===== src/rtl/maxpool_ctrl.sv =====
// 2x2 stride-2 max-pooling controller for a row-major conv sample stream.
// The first row of each row pair is reduced into a line buffer; the second emits pooled results.
module maxpool_ctrl #(
    parameter int unsigned DATA_W  = 16,
    parameter int unsigned MAX_DIM = 64
) (
    input  logic              clk,
    input  logic              rst,
    input  logic              pooling_ctrl,
    input  logic [5:0]        map_dim,
    input  logic [5:0]        num_maps,
    input  logic              in_valid,
    input  logic [DATA_W-1:0] in_data,
    output logic              in_ready,
    output logic              out_valid,
    output logic [DATA_W-1:0] out_data,
    output logic              pooling_finish
);

    localparam int unsigned DIM_W    = 6;
    localparam int unsigned LB_DEPTH = MAX_DIM / 2;
    localparam int unsigned LB_AW    = (LB_DEPTH > 1) ? $clog2(LB_DEPTH) : 1;

    typedef enum logic [1:0] {
        IDLE     = 2'd0,
        EVEN_ROW = 2'd1,
        ODD_ROW  = 2'd2,
        DONE     = 2'd3
    } state_e;

    state_e              state_q, state_d;
    logic [DIM_W-1:0]    dim_q, dim_d;
    logic [DIM_W-1:0]    nmaps_q, nmaps_d;
    logic [DIM_W-1:0]    col_q, col_d;
    logic [DIM_W-1:0]    row_q, row_d;
    logic [DIM_W-1:0]    map_q, map_d;
    logic [DATA_W-1:0]   pair_q, pair_d;
    logic [DATA_W-1:0]   out_data_q, out_data_d;
    logic                out_valid_q, out_valid_d;
    logic                in_ready_q, in_ready_d;
    logic                finish_q, finish_d;

    logic [DATA_W-1:0]   line_buf [LB_DEPTH];
    logic [LB_AW-1:0]    lb_idx_c;
    logic [DATA_W-1:0]   lb_rd_c;
    logic                lb_we_c;
    logic [DATA_W-1:0]   hmax_c;
    logic [DATA_W-1:0]   vmax_c;
    logic                accept_c;
    logic                last_col_c;
    logic                last_row_c;
    logic                last_map_c;

    // Signed horizontal and vertical reductions of the 2x2 window
    always_comb begin
        lb_idx_c   = LB_AW'(col_q >> 1);
        lb_rd_c    = line_buf[lb_idx_c];
        hmax_c     = ($signed(in_data) > $signed(pair_q)) ? in_data : pair_q;
        vmax_c     = ($signed(hmax_c) > $signed(lb_rd_c)) ? hmax_c : lb_rd_c;
        accept_c   = in_valid && in_ready_q;
        last_col_c = (col_q == dim_q - DIM_W'(1));
        last_row_c = (row_q == dim_q - DIM_W'(1));
        last_map_c = (map_q == nmaps_q - DIM_W'(1));
    end

    // Next-state and datapath control
    always_comb begin
        state_d     = state_q;
        dim_d       = dim_q;
        nmaps_d     = nmaps_q;
        col_d       = col_q;
        row_d       = row_q;
        map_d       = map_q;
        pair_d      = pair_q;
        out_data_d  = out_data_q;
        out_valid_d = 1'b0;
        lb_we_c     = 1'b0;

        case (state_q)
            IDLE: begin
                if (pooling_ctrl) begin
                    dim_d   = map_dim;
                    nmaps_d = num_maps;
                    col_d   = '0;
                    row_d   = '0;
                    map_d   = '0;
                    if ((map_dim < DIM_W'(2)) || (num_maps == '0)) begin
                        state_d = DONE;
                    end else begin
                        state_d = EVEN_ROW;
                    end
                end
            end

            EVEN_ROW, ODD_ROW: begin
                if (!pooling_ctrl) begin
                    state_d = IDLE;
                    col_d   = '0;
                    row_d   = '0;
                    map_d   = '0;
                end else if (accept_c) begin
                    if (!col_q[0]) begin
                        pair_d = in_data;
                    end else if (state_q == EVEN_ROW) begin
                        lb_we_c = 1'b1;
                    end else begin
                        out_valid_d = 1'b1;
                        out_data_d  = vmax_c;
                    end

                    // Trailing odd column/row fall out naturally: never an odd col, always an even row
                    if (last_col_c) begin
                        col_d = '0;
                        if (last_row_c) begin
                            row_d = '0;
                            if (last_map_c) begin
                                map_d   = '0;
                                state_d = DONE;
                            end else begin
                                map_d   = map_q + DIM_W'(1);
                                state_d = EVEN_ROW;
                            end
                        end else begin
                            row_d   = row_q + DIM_W'(1);
                            state_d = (state_q == EVEN_ROW) ? ODD_ROW : EVEN_ROW;
                        end
                    end else begin
                        col_d = col_q + DIM_W'(1);
                    end
                end
            end

            DONE: begin
                if (!pooling_ctrl) begin
                    state_d = IDLE;
                end
            end

            default: begin
                state_d = IDLE;
            end
        endcase

        in_ready_d = (state_d == EVEN_ROW) || (state_d == ODD_ROW);
        finish_d   = (state_d == DONE);
    end

    always_ff @(posedge clk or posedge rst) begin
        if (rst) begin
            state_q     <= IDLE;
            dim_q       <= '0;
            nmaps_q     <= '0;
            col_q       <= '0;
            row_q       <= '0;
            map_q       <= '0;
            pair_q      <= '0;
            out_data_q  <= '0;
            out_valid_q <= 1'b0;
            in_ready_q  <= 1'b0;
            finish_q    <= 1'b0;
        end else begin
            state_q     <= state_d;
            dim_q       <= dim_d;
            nmaps_q     <= nmaps_d;
            col_q       <= col_d;
            row_q       <= row_d;
            map_q       <= map_d;
            pair_q      <= pair_d;
            out_data_q  <= out_data_d;
            out_valid_q <= out_valid_d;
            in_ready_q  <= in_ready_d;
            finish_q    <= finish_d;
        end
    end

    // Line buffer holds only horizontal maxima; every read follows a write in the same job
    always_ff @(posedge clk) begin
        if (lb_we_c) begin
            line_buf[lb_idx_c] <= hmax_c;
        end
    end

    assign in_ready       = in_ready_q;
    assign out_valid      = out_valid_q;
    assign out_data       = out_data_q;
    assign pooling_finish = finish_q;

endmodule


===== config.mk =====
export PLATFORM = ihp-sg13g2
export DESIGN_NAME = maxpool_ctrl
export DESIGN_NICKNAME = d
export VERILOG_FILES = /design/src/rtl/maxpool_ctrl.sv
export SDC_FILE = /design/constraint.sdc
export NUM_CORES = 1
export LEC_CHECK = 0
export ABC_AREA = 0
export BUFFER_PORTS_ARGS = -buffer_cell sg13g2_buf_2
export CAP_MARGIN = 5
export CORE_ASPECT_RATIO = 1.2
export CORE_MARGIN = 24
export CORE_UTILIZATION = 40
export CTS_BUF_LIST = sg13g2_buf_8
export CTS_CLUSTER_DIAMETER = 120
export DETAILED_ROUTE_END_ITERATION = 8
export GPL_ROUTABILITY_DRIVEN = 1
export PLACE_DENSITY_LB_ADDON = 0.2
export SLEW_MARGIN = 20
export SYNTH_ARGS = -nofsm -noshare
export SYNTH_HDL_FRONTEND = slang
export SYNTH_SLANG_ARGS = --single-unit

===== constraint.sdc =====
create_clock -name clk -period 8 [get_ports clk]
set_clock_uncertainty 0.2 [all_clocks]
set_input_delay 1.6 -clock clk [delete_from_list [all_inputs] [get_ports clk]]
set_output_delay 1.6 -clock clk [all_outputs]
set_load 0.02 [all_outputs]

Word level (Yosys, flattened, before mapping):

Memory sizes are Yosys's and may differ from the RTL's.
Index checks and enable logic that the tools add are counted.

* register bits: 67
* latch bits: 0
* bits in writable memories: 512
* memory bits (read-only): 0
* bits of input ports: 32
* output and inout bits: 19
* logic and storage cells: 88
* memories: 1

Memories
* line_buf: depth 32, width 16, read ports 1, clocked after memory_dff 0, write ports 1, RTL line 43 `logic [DATA_W-1:0] line_buf [LB_DEPTH];`

* add/sub/neg operators: 5
* multipliers: 0
* divide/modulo/power cells: 0
* magnitude comparators: 3
* eq/ne operators: 13
* shift-type cells: 0
* multiplexer cells: 40
* bitwise logic cells: 2
* reduce and logical (&&, ||, !) cells: 13

Operators with widths (number)
* $mux W6: 13
* $pmux W6 S2: 3
* $gt A16 B16 Y1: 2
* $mux W16: 2
* $add A6 B1 Y6 const B: 3
* $eq A6 B6 Y1: 3
* $mux W2: 9
* $mux W1: 12
* $sub A6 B1 Y6 const B: 2
* $reduce_and A5 Y1: 2
* $ne A3 B3 Y1 const B: 3
* $eq A2 B2 Y1 const B: 4
* $reduce_and A4 Y1: 2
* $logic_not A6 Y1: 1
* $lt A6 B2 Y1 const B: 1
* $pmux W2 S3: 1
* $eq A2 B1 Y1 const B: 2
* $reduce_and A3 Y1: 1
* $logic_not A2 Y1: 1
* $logic_or A1 B1 Y1: 2
* $ne A2 B2 Y1 const B: 1
* $not A1 Y1: 2
* $reduce_and A2 Y1: 1
* $reduce_bool A2 Y1: 1
* other kinds (2): 2

Longest topological paths before layout:

Gate-level depths: netlist of run 1.

* depth after elaboration: 10
* gate-level depth with buffers: 21

Worst setup path before layout of run 1:

No wires, ideal clock.

* path type: in2reg
* from: input in_data[10]
* to: register out_data_q[9] (netlist: out_data[9])
* setup time: 0.127 ns
* data arrival time: 3.480 ns
* path slack: 4.192 ns
* cell stages on the path: 18
* path buffers: 6
* cells stage by stage: buf_4 xnor2_1 nand4_1 nor4_2 nand3b_1 and3_1 buf_4 buf_8 nor2_2 mux2_1 buf_4 a221oi_1 nand4_1 buf_4 buf_8 o21ai_1 o21ai_1 o21ai_1

* cells in the longest elaborated chain, start to end: 4

RTL lines
* start: declaration: RTL line 13 `input logic [DATA_W-1:0] in_data,`
* $gt A16 B16 Y1: RTL line 58 `hmax_c = ($signed(in_data) > $signed(pair_q)) ? in_data : pair_q;`
* $mux W16 *: RTL line 58
* $gt A16 B16 Y1: RTL line 59 `vmax_c = ($signed(hmax_c) > $signed(lb_rd_c)) ? hmax_c : lb_rd_c;`
* $mux W16 *: RTL line 59
* end signal: assignment: RTL line 169 `out_data_q <= out_data_d;`
* end: declaration: RTL line 38 `logic [DATA_W-1:0] out_data_q, out_data_d;`

Mark *: on every way between the ends. The rest lies on a longest branch, timed or not.
A chain may end at the register's enable or synchronous reset.

Worst setup path after layout of run 1:

* from: register col_q[1]
* to: register out_data_q[3] (netlist: out_data[3])

* cells in the longest elaborated chain, start to end: 3

RTL lines
* start: declaration: RTL line 34 `logic [DIM_W-1:0] col_q, col_d;`
* start signal: assignment: RTL line 165 `col_q <= col_d;`
* $mem_v2 Z32 W16 *
* $gt A16 B16 Y1: RTL line 59
* $mux W16 *: RTL line 59

Marks and branches as above.

==> impl.org, run 1 <==
** Yosys
- Synth area leaders :: sg13g2_dfrbpq_1, sg13g2_mux4_1, sg13g2_o21ai_1
- The synthesized design devotes to its leading area cell type 54.20% of total area.
- Summing every instance area after synthesis gives between 50000 and 60000 sq um.
- Counting distinct cell types in the post-synthesis netlist gives 38.
- Part of the Yosys area used for sequential elements :: a little over half
- For this run, the number of Yosys warnings is 1.
- Synthesized instance count :: 2827
- Mean Syn Cell Area :: 18.51 sq um
- Largest area contributor in the synthesized netlist :: sg13g2_dfrbpq_1
- Synthesized flop and latch total :: 579
- The most used flip-flop cell after synthesis is sg13g2_dfrbpq_1.

** Floorplanning
- Starting density of the core :: between 40% and 50%
- The core region is 129600 sq um.
- The floorplan has 104 rows.
- The floorplan step defined a die boundary enclosing 168000 sq um.
- Die boundary width :: 378.2 microns
- During I/O placement, the number of pins put on the boundary was ~50.
- Vertical die dimension :: around 440 microns
- Count of inserted tapcells :: 0

** Worst setup path
- Type of element launching the critical path :: flop
- The critical path is of the flop to flop type.
- In this run the worst path has a maximum fanout of 8.
- Setup crit end kind :: flop
- Data on the critical path is required at its endpoint by 8050 ps.
- Data on the critical path arrives at its endpoint at 4710 ps.

** Clock tree
- Once the clock tree was built, the resizer swapped 0 gates to a different size.
- For this design, the CTS-stage hold fixing added 0 buffers.
- No sink is reached through more buffers than the 3 on the longest clock path.
- Clock transition at the register clock pins on the worst setup and hold paths after CTS :: roughly 30 ps
- Number of clock buffers inserted by TritonCTS :: 90
- TritonCTS Sinks :: roughly 580
- Clock latency of the later-clocked register in the worst-skew pair :: between 300 and 400 ps
- CTS built an H-tree with a depth of 4.
- The number of setup buffers added after CTS is 0.
- The root buffer cell chosen for the clock tree is sg13g2_buf_8.
- TritonCTS built the clock tree.

** Timing
- Tightest Pin Transition :: between 700 and 800 ps
- Unrepaired setup endpoints after global routing :: no
- The clock period could shrink to roughly 4700 ps.
- The final count of hold timing violations came to 0.
- The number of max-fanout violations in the final report is 1.
- Timing-limited maximum frequency :: 214.9 MHz
- The number of slew-limit violations in the final report came to 0.
- Setup violations remaining at the end of the flow were counted as 0.
- The worst pin sits at a relative slew slack of 68.86%.
- In the finished design, the share of the clock period the worst path needs comes to 58.16%.
- Worst setup margin :: about 3300 ps
- Final TNS setup :: 0 ps

** Placement
- OpenSTA, run right after detailed placement, puts the worst setup slack at 3042 ps.
- Summed over all nets, the half-perimeter wirelength after detailed placement is 90500 microns.
- The congestion estimate from routability-driven global placement came to 0.5211.
- Port buffering added 50 buffers.

** Run status
- The flow ran to the end, but the final reports show violations.
- Failing checks :: fanout limit

** Worst hold path
- The tightest min-delay check is of the flop to flop type.

** Detailed routing
- DRT Pass-1 Iters :: 5
- After detailed routing, the number of remaining DRC violations is 0.
- In this run, the number of DRC markers left after iteration 0 of detailed routing was approximately 1.3k.
- Routed WL per cell :: 33.48 microns
- Residual antenna-violating net count after detailed routing :: 0
- Post-detailed-routing wire length :: approximately 120000 microns
- Vias per std cell :: approximately 6.5
- Summing over every cut layer, the via total after detailed routing is roughly 22k.

** Global routing
- The first global-routing pass estimated 169600 microns of wire.
- Summed over all layers, the global routing overflow is 0.
- Entering global routing, the biggest net connects 17 pins.
- Global routing consumed, over all layers together, 8.846% of the routing resources.
- Vias in the first global route :: 21.99k
- Initial antenna violation count :: 0

** Flow run
- Max-cap violations in this run came to 0.

** Layout
- Across the whole layout, storage elements account for 28360 sq um.
- Share of cells above drive strength 1 :: 4.878%
- # diodes :: 0
- Commonest non-fill, non-tap cell in the layout :: sg13g2_dfrbpq_1
- NumNets Final :: 3470
- Final cell utilization of the core :: 44.52%
- Summing all multi-input logic gate instances after layout gives ~20000 sq um.
- Commonest cells after routing, fill and taps aside :: sg13g2_dfrbpq_1, sg13g2_tiehi, sg13g2_o21ai_1
- Relative to the synthesized area, the layout overhead comes to 10.28%.
- Number of filler instances in the final layout :: roughly 7.7k

** Power and ir drop
- The completed layout was analyzed and its total power is 7.271 mW.
- Maximum VDD drop :: 0.002578 V
- Power per cell area :: 126.0 nW/um^2
- The analysis attributes to cell leakage a power of 4739 nW.
-- path summary, 6_finish.rpt --
path,from,endpoint,slack [ps],cells after the start
worst max-delay path,col_q[1]$_DFFE_PP0P_,out_data[3]$_DFFE_PP0P_,3350,14
worst min-delay path,out_data[12]$_DFFE_PP0P_,out_data[12]$_DFFE_PP0P_,80,2
worst max register to register,col_q[1]$_DFFE_PP0P_,out_data[3]$_DFFE_PP0P_,3350,14
worst min register to register,out_data[12]$_DFFE_PP0P_,out_data[12]$_DFFE_PP0P_,80,2
max in group asynchronous,rst,out_data[14]$_DFFE_PP0P_,5680,4
min in group asynchronous,rst,state_q[0]$_DFF_PP0_,1350,2
-- per-stage QoR --
| step | area, sq um | hold WS (ps) | instances |
|---|---|---|---|
| floorplan | 56050 | 62.18 | 3338 |
| global placement | 55420 | 70.69 | 3346 |
| detailed placement | 55420 | 75.97 | 3346 |
| CTS | 57720 | 84.77 | 3444 |
| global route | 57720 | 91.11 | 3444 |
| finish | 57720 | 81.46 | 3444 |
-- layer usage --
layer	GRT usage, %	wire [microns]
Metal4	0.6417	5668
Metal3	13.18	47590
Metal2	22.55	62000
Metal5	0	49
-- final cells by class --
type	count	share of cell area (%)
Inverter	35	0.3301
Tie cell	512	6.438
Sequential cell	579	49.14
Timing Repair Buffer	361	4.696
Clock buffer	97	3.964
Clock inverter	1	0.01886
Multi-Input combinational cell	1859	35.41
-- synth_stat cells (43+ instances only) --
cell / instances
sg13g2_buf_4: 43
sg13g2_nor2_1: 275
sg13g2_buf_1: 234
sg13g2_a21oi_1: 250
sg13g2_dfrbpq_1: 579
sg13g2_mux2_1: 70
sg13g2_nand3_1: 43
sg13g2_a22oi_1: 60
sg13g2_mux4_1: 114
sg13g2_buf_2: 55
sg13g2_o21ai_1: 376
sg13g2_nand2_1: 370
-- critical path, stage by stage, from the launching register on --
cell,delay (ps)
sg13g2_dfrbpq_1,430
sg13g2_buf_1,410
sg13g2_buf_1,370
sg13g2_buf_1,440
sg13g2_mux4_1,340
sg13g2_a22oi_1,120
sg13g2_nand4_1,560
sg13g2_or4_1,300
sg13g2_nand4_1,70
sg13g2_and4_1,240
sg13g2_nand4_1,130
sg13g2_o21ai_1,380
sg13g2_buf_1,310
sg13g2_a21oi_2,110
sg13g2_o21ai_1,100
-- sequential cells by signal (all words and copies together) (netlist names) --
| signal | cells |
|---|---|
| in_ready | 1 |
| pooling_finish | 1 |
| out_data | 16 |
| row_q | 6 |
| state_q | 2 |
| out_valid | 1 |
| pair_q | 16 |
| col_q | 6 |
| line_buf | 512 |
| map_q | 6 |
| dim_q | 6 |
| nmaps_q | 6 |
-- logic make-up after synthesis --
family | count (synthesis) | share of synthesized area [%]
compound gates | 718 | 12.95
flops | 579 | 54.20
xor+xnor | 39 | 1.082
other cells | 1 | 0.01387
mux | 185 | 10.76
buf+inv | 388 | 6.743
simple gates | 917 | 14.26
-- power breakdown --
group          internal [mW]  switching, mW
registers               4.07         0.0820
clock network          0.893          0.747
logic                  0.614          0.859
total                   5.58           1.69
No activity file was read; power rests on OpenSTA's default activity.
==> inputs of run 2 (changes only) <==
- clock period: 8 -> 4.7 ns (I/O delays scaled with it)
==> run 2 against run 1 <==
Effect of this change: the flow still finishes with violations (fanout limit); non-clock buffer count rose by 27; sequential share of layout area shrank 0.25 points; first-iteration DRC count rose by 10%; combinational power is 75% higher; register-to-register slack lost 2500 ps; setup slack worse by 2500 ps; cell count increased by 0.81%; critical path depth is 2 higher; largest power group unchanged.
==> impl.org, run 2 (same netlist as run 1, synthesis figures left out) <==
** Power and ir drop
- The total power divided by cell area was 214.1 nW/um^2 (+70%).
- The peak supply drop was 0.004236 V (+64%).
- The static power due to leakage was 4731 nW (-0.17%).

** Clock tree
- Clock root cell :: sg13g2_buf_8
- The post-cts sizing count came to 0 (unchanged).
- Setup bufs post-CTS :: 0 (unchanged)
- Clock tree from TritonCTS :: done
- Count of hold-fix buffers inserted at cts :: 0 (unchanged)
- The clock sink count was 579 (unchanged).
- Clock latency of the later-clocked register in the worst-skew pair :: 390 ps (about the same)
- The number of levels the H-tree was split into is 4 (unchanged).
- Clock transition at the register clock pins on the worst setup and hold paths after CTS :: 30 ps (about the same)
- Longest Clk Path Bufs :: 3 (unchanged)
- Number of clock buffers inserted by TritonCTS :: 90 (unchanged)

** Worst setup path
- The number of buffer and inverter stages on the critical path was 4 (unchanged).
- On the critical path, the stage with the largest delay is an instance of sg13g2_dfrbpq_1.
- Most numerous cell on the critical path :: sg13g2_o21ai_1
- Setup crit end kind :: flop
- Among cell families on the critical path, the largest total delay comes from simple AND/OR/NAND/NOR gates.
- The worst setup path is of the flop to flop kind.
- The data arrival time of the critical path was 3930 ps (-780 ps).
- Traced cell by cell, the critical path runs through buf_2, buf_2, buf_1, mux2_1, a22oi_1, nand3b_1, and4_1, nand2_1, or4_1, nand4_1, and4_1, nand4_1, buf_1, o21ai_1, o21ai_1, o21ai_1.
- The peak fanout along the critical path was 8 (unchanged).
- Required time of the worst setup path :: 4750 ps (-3300 ps)
- Type of element launching the critical path :: flop
- The maximum single-stage delay on the critical path came to 380 ps (-180 ps).

** Detailed routing
- Routed WL per cell :: 33.77 microns (+0.86%)
- The per-cell via count in the routed design was 6.486 (+0.28%).
- Via count :: 22.52k (+1.1%)
- DRT Pass-1 Iters :: 5 (unchanged)
- The total wire length was 117200 microns (+1.7%).
- Residual antenna-violating net count after detailed routing :: 0 (unchanged)
- The violation count after the first detailed-route iteration came to 1441 (+10%).
- The post-detailed-route DRC marker count was 0 (unchanged).

** Global routing
- The leftover overflow at the end of global routing came to 0 (unchanged).
- Vias in the first global route :: 22.18k (+0.89%)
- Global-route wire length before repair :: 171700 microns (+1.2%)
- The initial antenna violation count was 0 (unchanged).
- The pin count of the biggest net entering global routing is 17 (unchanged).
- GRT Util Overall :: 8.993% (+0.15 points)

** Timing
- The transition at the pin with the smallest max-transition slack is 860.7 ps (+79.88 ps).
- Timing-limited maximum frequency :: 257.5 MHz (+20%)
- Unrepaired setup endpoints after global routing :: no
- The number of slew-limit violations in the final report was 0 (unchanged).
- The number of max-fanout violations in the final report was 1 (unchanged).
- Worst slack on hold paths :: 82.58 ps (+1.118 ps)
- The number of setup violations in the final report was 0 (unchanged).
- Worst relative slew slack :: 65.67% (-3.2 points)
- The ratio of final minimum period to clock period came to 82.62% (+24 points).
- The final setup TNS was 0 ps (unchanged).
- Final-report hold violation count :: 0 (unchanged)
- The final critical path time including I/O delays and setup is 3883 ps (-769.9 ps).

** Flow run
- The max-cap check violation count came to 0 (unchanged).

** Layout
- In the layout the commonest cells are sg13g2_dfrbpq_1, sg13g2_tiehi, sg13g2_o21ai_1.
- The library cell used most frequently in the layout, excluding fill and tap cells, is sg13g2_dfrbpq_1.
- Share of cells above drive strength 1 :: 5.674% (+0.80 points)
- # diodes :: 0 (unchanged)
- Number of flip-flops in the largest register :: 512 (unchanged)
- More flip-flops sit in one register than any other, and that register is line_buf.
- The layout net count was 3497 (+0.78%).
- Area of all sequential standard cells :: 28360 sq um (unchanged)
- The fill cell total of the finished layout is 7659 (-0.52%).
- The area of the multi-input gates came to 20440 sq um (unchanged).
- Final cell utilization of the core :: 44.75% (+0.22 points)
- Area overhead of the layout relative to synthesis :: 10.83%

** Floorplanning
- Std-Cell Core Area :: 129600 sq um (unchanged)
- Die boundary width :: 378.2 microns (unchanged)
- The number of top-level design ports was 51 (unchanged).
- Row count :: 104 (unchanged)
- The starting density of the core came to 40.37% (unchanged).
- Count of inserted tapcells :: 0 (unchanged)
- The floorplan die height came to 444.3 microns (unchanged).
- Die area :: 168000 sq um (unchanged)

** Placement
- The weighted congestion at the end of routability-driven global placement came to 0.5121 (-1.7%).
- The number of buffer cells added on primary ports came to 50 (unchanged).
- The half-perimeter wire length of the detailed placement result was 91650 microns (+1.3%).

** Run status
- The run finished, with violations left.
- Failing checks :: fanout limit

** Worst hold path
- Min-Delay Path Class :: flop to flop
==> run 2: cell types whose count changed in the layout (fill, tap and decap cells not counted), sizes merged <==
| cell | previous run | this run |
|---|---|---|
| inv | 36 | 37 |
| buf | 458 | 485 |
==> run 2: report_power, final <==
| group | internal (mW) | switching (mW) |
|---|---|---|
| logic | 1.08 | 1.49 |
| clock network | 1.52 | 1.26 |
| registers | 6.93 | 0.138 |
| total | 9.53 | 2.89 |
==> run 2: path summary, 6_finish.rpt <==
check,from,endpoint,slack [ps],cells after the start
max,col_q[2]$_DFFE_PP0P_,out_data[1]$_DFFE_PP0P_,820,16
min,line_buf[12][15]$_DFFE_PP_,line_buf[12][15]$_DFFE_PP_,80,2
max reg2reg,col_q[2]$_DFFE_PP0P_,out_data[1]$_DFFE_PP0P_,820,16
min reg2reg,line_buf[12][15]$_DFFE_PP_,line_buf[12][15]$_DFFE_PP_,80,2
max in group asynchronous,rst,out_valid$_DFF_PP0_,2620,6
min in group asynchronous,rst,nmaps_q[4]$_DFFE_PP0P_,730,2
==> run 2: routing by layer <==
layer	track usage [%]	vias up	routed length, microns
Metal1	-	11120	-
Metal5	0	-	4
Metal4	1.023	6	6934
Metal3	13.46	648	48670
Metal2	22.48	10750	61630
==> run 2: worst min-delay path, stage by stage, from the launching register on <==
cell             delay (ps)
sg13g2_dfrbpq_1         180
sg13g2_nand2_1           40
sg13g2_o21ai_1           40
==> run 2: layout make-up <==
| class | count | share of cell area (%) |
|---|---|---|
| clock inverters | 2 | 0.02815 |
| inverters | 35 | 0.3284 |
| multi-input cells | 1859 | 35.23 |
| tie cells | 512 | 6.406 |
| repair buffers | 388 | 5.164 |
| clock buffers | 97 | 3.944 |
| flip-flops and latches | 579 | 48.90 |
==> run 2: per-stage QoR <==
step                      area, sq um  total power, mW  cells  worst slack (ps)
after detailed placement        55710            9.675   3373             632.6
after global placement          55710            9.657   3373             666.7
final                           58010            12.42   3472             817.0
after CTS                       58010            12.43   3472             772.8
after global routing            58010            12.84   3472             475.3
after floorplan                 56050            9.087   3338              1553
==> inputs of run 3 (changes only) <==
- clock period: 4.7 -> 3.9 ns (I/O delays scaled with it)
==> run 3 against run 2 <==
Effect of this change: the flow still finishes with violations (fanout limit); cell area is 0.59% higher; total power is 21% higher; register-to-register slack worse by 470 ps; core utilization is 0.27 points higher; sequential power is 21% higher; non-clock buffer count is 34 higher; wire length is 0.83% higher; sequential share of layout area is 0.29 points lower; clock-buffer cell count stayed put; first-iteration DRC count is 1.9% lower; cell count is 0.95% higher; critical path type unchanged; critical endpoint unchanged; largest cell class unchanged; highest routed layer unchanged.
==> impl.org, run 3 (same netlist as run 1, synthesis figures left out) <==
** Run status
- Result of the run :: complete, but fails checks
- The final reports fail on fanout limit.

** Worst setup path
- Arrival time of data at the critical path endpoint :: 3610 ps (-320 ps)
- The peak fanout along the critical path is 8 (unchanged).
- The critical path in this run is classified as flop to flop.
- Number of cells on the worst reg-to-reg path :: 17 (+1)
- The worst setup path is launched from a flop.
- The worst setup path is captured at a flop.
- The slack of the worst reg-to-reg path is 350 ps (-470 ps).
- Required time of the worst setup path :: 3960 ps (-790 ps)

** Layout
- The layout net count is 3531 (+0.97%).
- Share of cells above drive strength 1 :: 6.305% (+0.63 points)
- # diodes :: 0 (unchanged)
- The register with the most flip-flops in the final layout is line_buf.
- Final cell utilization of the core :: 45.01% (+0.27 points)
- Number of flip-flops in the largest register :: 512 (unchanged)
- The library cell used most frequently in the layout, excluding fill and tap cells, is sg13g2_dfrbpq_1.
- Commonest cells after routing, fill and taps aside :: sg13g2_dfrbpq_1, sg13g2_tiehi, sg13g2_o21ai_1
- Area overhead of the layout relative to synthesis :: 11.49%

** Detailed routing
- The wire length on Metal3 was 48760 microns (+0.20%).
- The total wire length is 118200 microns (+0.83%).
- The post-detailed-route DRC marker count was 0 (unchanged).
- The number of nets with antenna violations after detailed routing came to 0 (unchanged).
- Vias per std cell :: 6.443 (-0.65%)
- DRT Pass-1 Iters :: 5 (unchanged)
- Drt first-iter violations :: 1414 (-1.9%)
- The wire length on Metal4 was 6082 microns (-12%).
- Via count :: 22.58k (+0.29%)
- Routed WL per cell :: 33.73 microns (-0.12%)
- Wire length on Metal2 :: 63360 microns (+2.8%)

** Clock tree
- The total clock buffers created by CTS is 90 (unchanged).
- TritonCTS Sinks :: 579 (unchanged)
- The number of levels the H-tree was split into came to 4 (unchanged).
- Clock root cell :: sg13g2_buf_8
- Count of hold-fix buffers inserted at cts :: 0 (unchanged)
- Setup bufs post-CTS :: 0 (unchanged)
- Clock tree from TritonCTS :: done
- The clock transition time at the flip-flop clock pins of the worst setup and hold paths is 30 ps (about the same).
- The post-cts sizing count is 0 (unchanged).
- Clock latency of the later-clocked register in the worst-skew pair :: 400 ps (about the same)
- Longest Clk Path Bufs :: 3 (unchanged)

** Power and ir drop
- The total power divided by cell area came to 256.9 nW/um^2 (+20%).
- The peak supply drop was 0.006692 V (+58%).
- Total leakage power :: 4710 nW (-0.43%)

** Global routing
- Vias in the first global route :: 22.12k (-0.28%)
- The initial antenna violation count was 0 (unchanged).
- The wire length of the first global-routing pass was 173600 microns (+1.1%).
- GRT Util Overall :: 9.074% (+0.081 points)
- Maximum number of pins on one net before global-route repair :: 17 (unchanged)
- The leftover overflow at the end of global routing is 0 (unchanged).

** Flow run
- The max-cap check violation count came to 0 (unchanged).

** Floorplanning
- Die area :: 168000 sq um (unchanged)
- Count of inserted tapcells :: 0 (unchanged)
- Row count :: 104 (unchanged)
- The floorplan die height came to 444.3 microns (unchanged).
- The number of top-level design ports was 51 (unchanged).
- Std-Cell Core Area :: 129600 sq um (unchanged)
- The starting density of the core came to 40.37% (unchanged).
- Die boundary width :: 378.2 microns (unchanged)

** Timing
- Worst relative slew slack :: 69.64% (+4.0 points)
- Setup repair after global routing left no endpoint under its margin.
- The number of max-fanout violations in the final report came to 1 (unchanged).
- The ratio of final minimum period to clock period is 91.06% (+8.4 points).
- Endpoints failing setup :: 0 (unchanged)
- The final setup TNS came to 0 ps (unchanged).
- The final critical path time including I/O delays and setup was 3551 ps (-331.8 ps).
- The transition at the pin with the smallest max-transition slack came to 761.2 ps (-99.52 ps).
- Final-report hold violation count :: 0 (unchanged)
- Number of pins exceeding their max-slew limit in the final report :: 0 (unchanged)
- The maximum clock rate is 281.6 MHz (+9.3%).

** Placement
- Port-buffer cells :: 50 (unchanged)
- Final GP Congestion :: 0.5109 (-0.23%)
- HPWL after detailed placement :: 91730 microns (about the same)

** Worst hold path
- The tightest min-delay check is of the flop to flop type.
- Hold path cells :: 2 (unchanged)
-- run 3: cell count changes in the layout (fill, tap and decap cells not counted) --
cell	change
sg13g2_buf_2	+18
sg13g2_inv_1	-1
sg13g2_buf_8	+3
sg13g2_buf_1	+10
sg13g2_buf_4	+3
-- run 3: final cells by class --
| cell class | instances | area, sq um |
|---|---|---|
| clock inverters | 1 | 10.89 |
| repair buffers | 422 | 3346 |
| clock buffers | 97 | 2288 |
| flip-flops and latches | 579 | 28360 |
| fillers | 7691 | 71280 |
| inverters | 35 | 190.5 |
| multi-input cells | 1859 | 20440 |
| tie cells | 512 | 3716 |
-- run 3: power by group --
group	internal (mW)	switching, mW
Clock	1.83	1.54
Combinational	1.32	1.78
Sequential	8.35	0.167
-- run 3: worst max-delay path: stages, from the launching register on --
cell	delay, ps
sg13g2_dfrbpq_1	430
sg13g2_buf_1	180
sg13g2_buf_2	230
sg13g2_buf_1	180
sg13g2_mux4_1	310
sg13g2_a22oi_1	160
sg13g2_nand4_1	180
sg13g2_buf_1	230
sg13g2_and2_1	130
sg13g2_o21ai_1	40
sg13g2_nand4_1	150
sg13g2_and4_1	170
sg13g2_and4_1	100
sg13g2_a221oi_1	160
sg13g2_buf_2	160
sg13g2_buf_1	180
sg13g2_o21ai_1	110
sg13g2_o21ai_1	90
-- run 3: final timing paths --
kind                                            from                         to
setup / recovery                col_q[1]$_DFFE_PP0P_    out_data[1]$_DFFE_PP0P_
hold / removal             line_buf[20][7]$_DFFE_PP_  line_buf[20][7]$_DFFE_PP_
setup reg to reg                col_q[1]$_DFFE_PP0P_    out_data[1]$_DFFE_PP0P_
hold reg to reg            line_buf[20][7]$_DFFE_PP_  line_buf[20][7]$_DFFE_PP_
max in group asynchronous                        rst   out_data[14]$_DFFE_PP0P_
min in group asynchronous                        rst      pair_q[9]$_DFFE_PP0P_
-- run 3: per-layer routing --
metal | track usage, % | part of all wire (%) | vias to the layer above
Metal1 | - | - | 11170
Metal3 | 13.41 | 41 | 622
Metal5 | 0 | 0.0093 | -
Metal2 | 23.30 | 54 | 10790
Metal4 | 0.6443 | 5.1 | 6
-- run 3: per-stage QoR --
step	cells	worst slack [ps]	area, sq um	hold WS, ps	power [mW]
CTS	3505	290.2	58350	84.68	15.01
finish	3505	348.8	58350	82.94	14.99
global route	3505	67.27	58350	92.81	15.51
detailed placement	3407	298.8	56060	75.40	11.68
floorplan	3338	912.5	56050	62.18	10.95
global placement	3407	348.6	56060	70.45	11.65
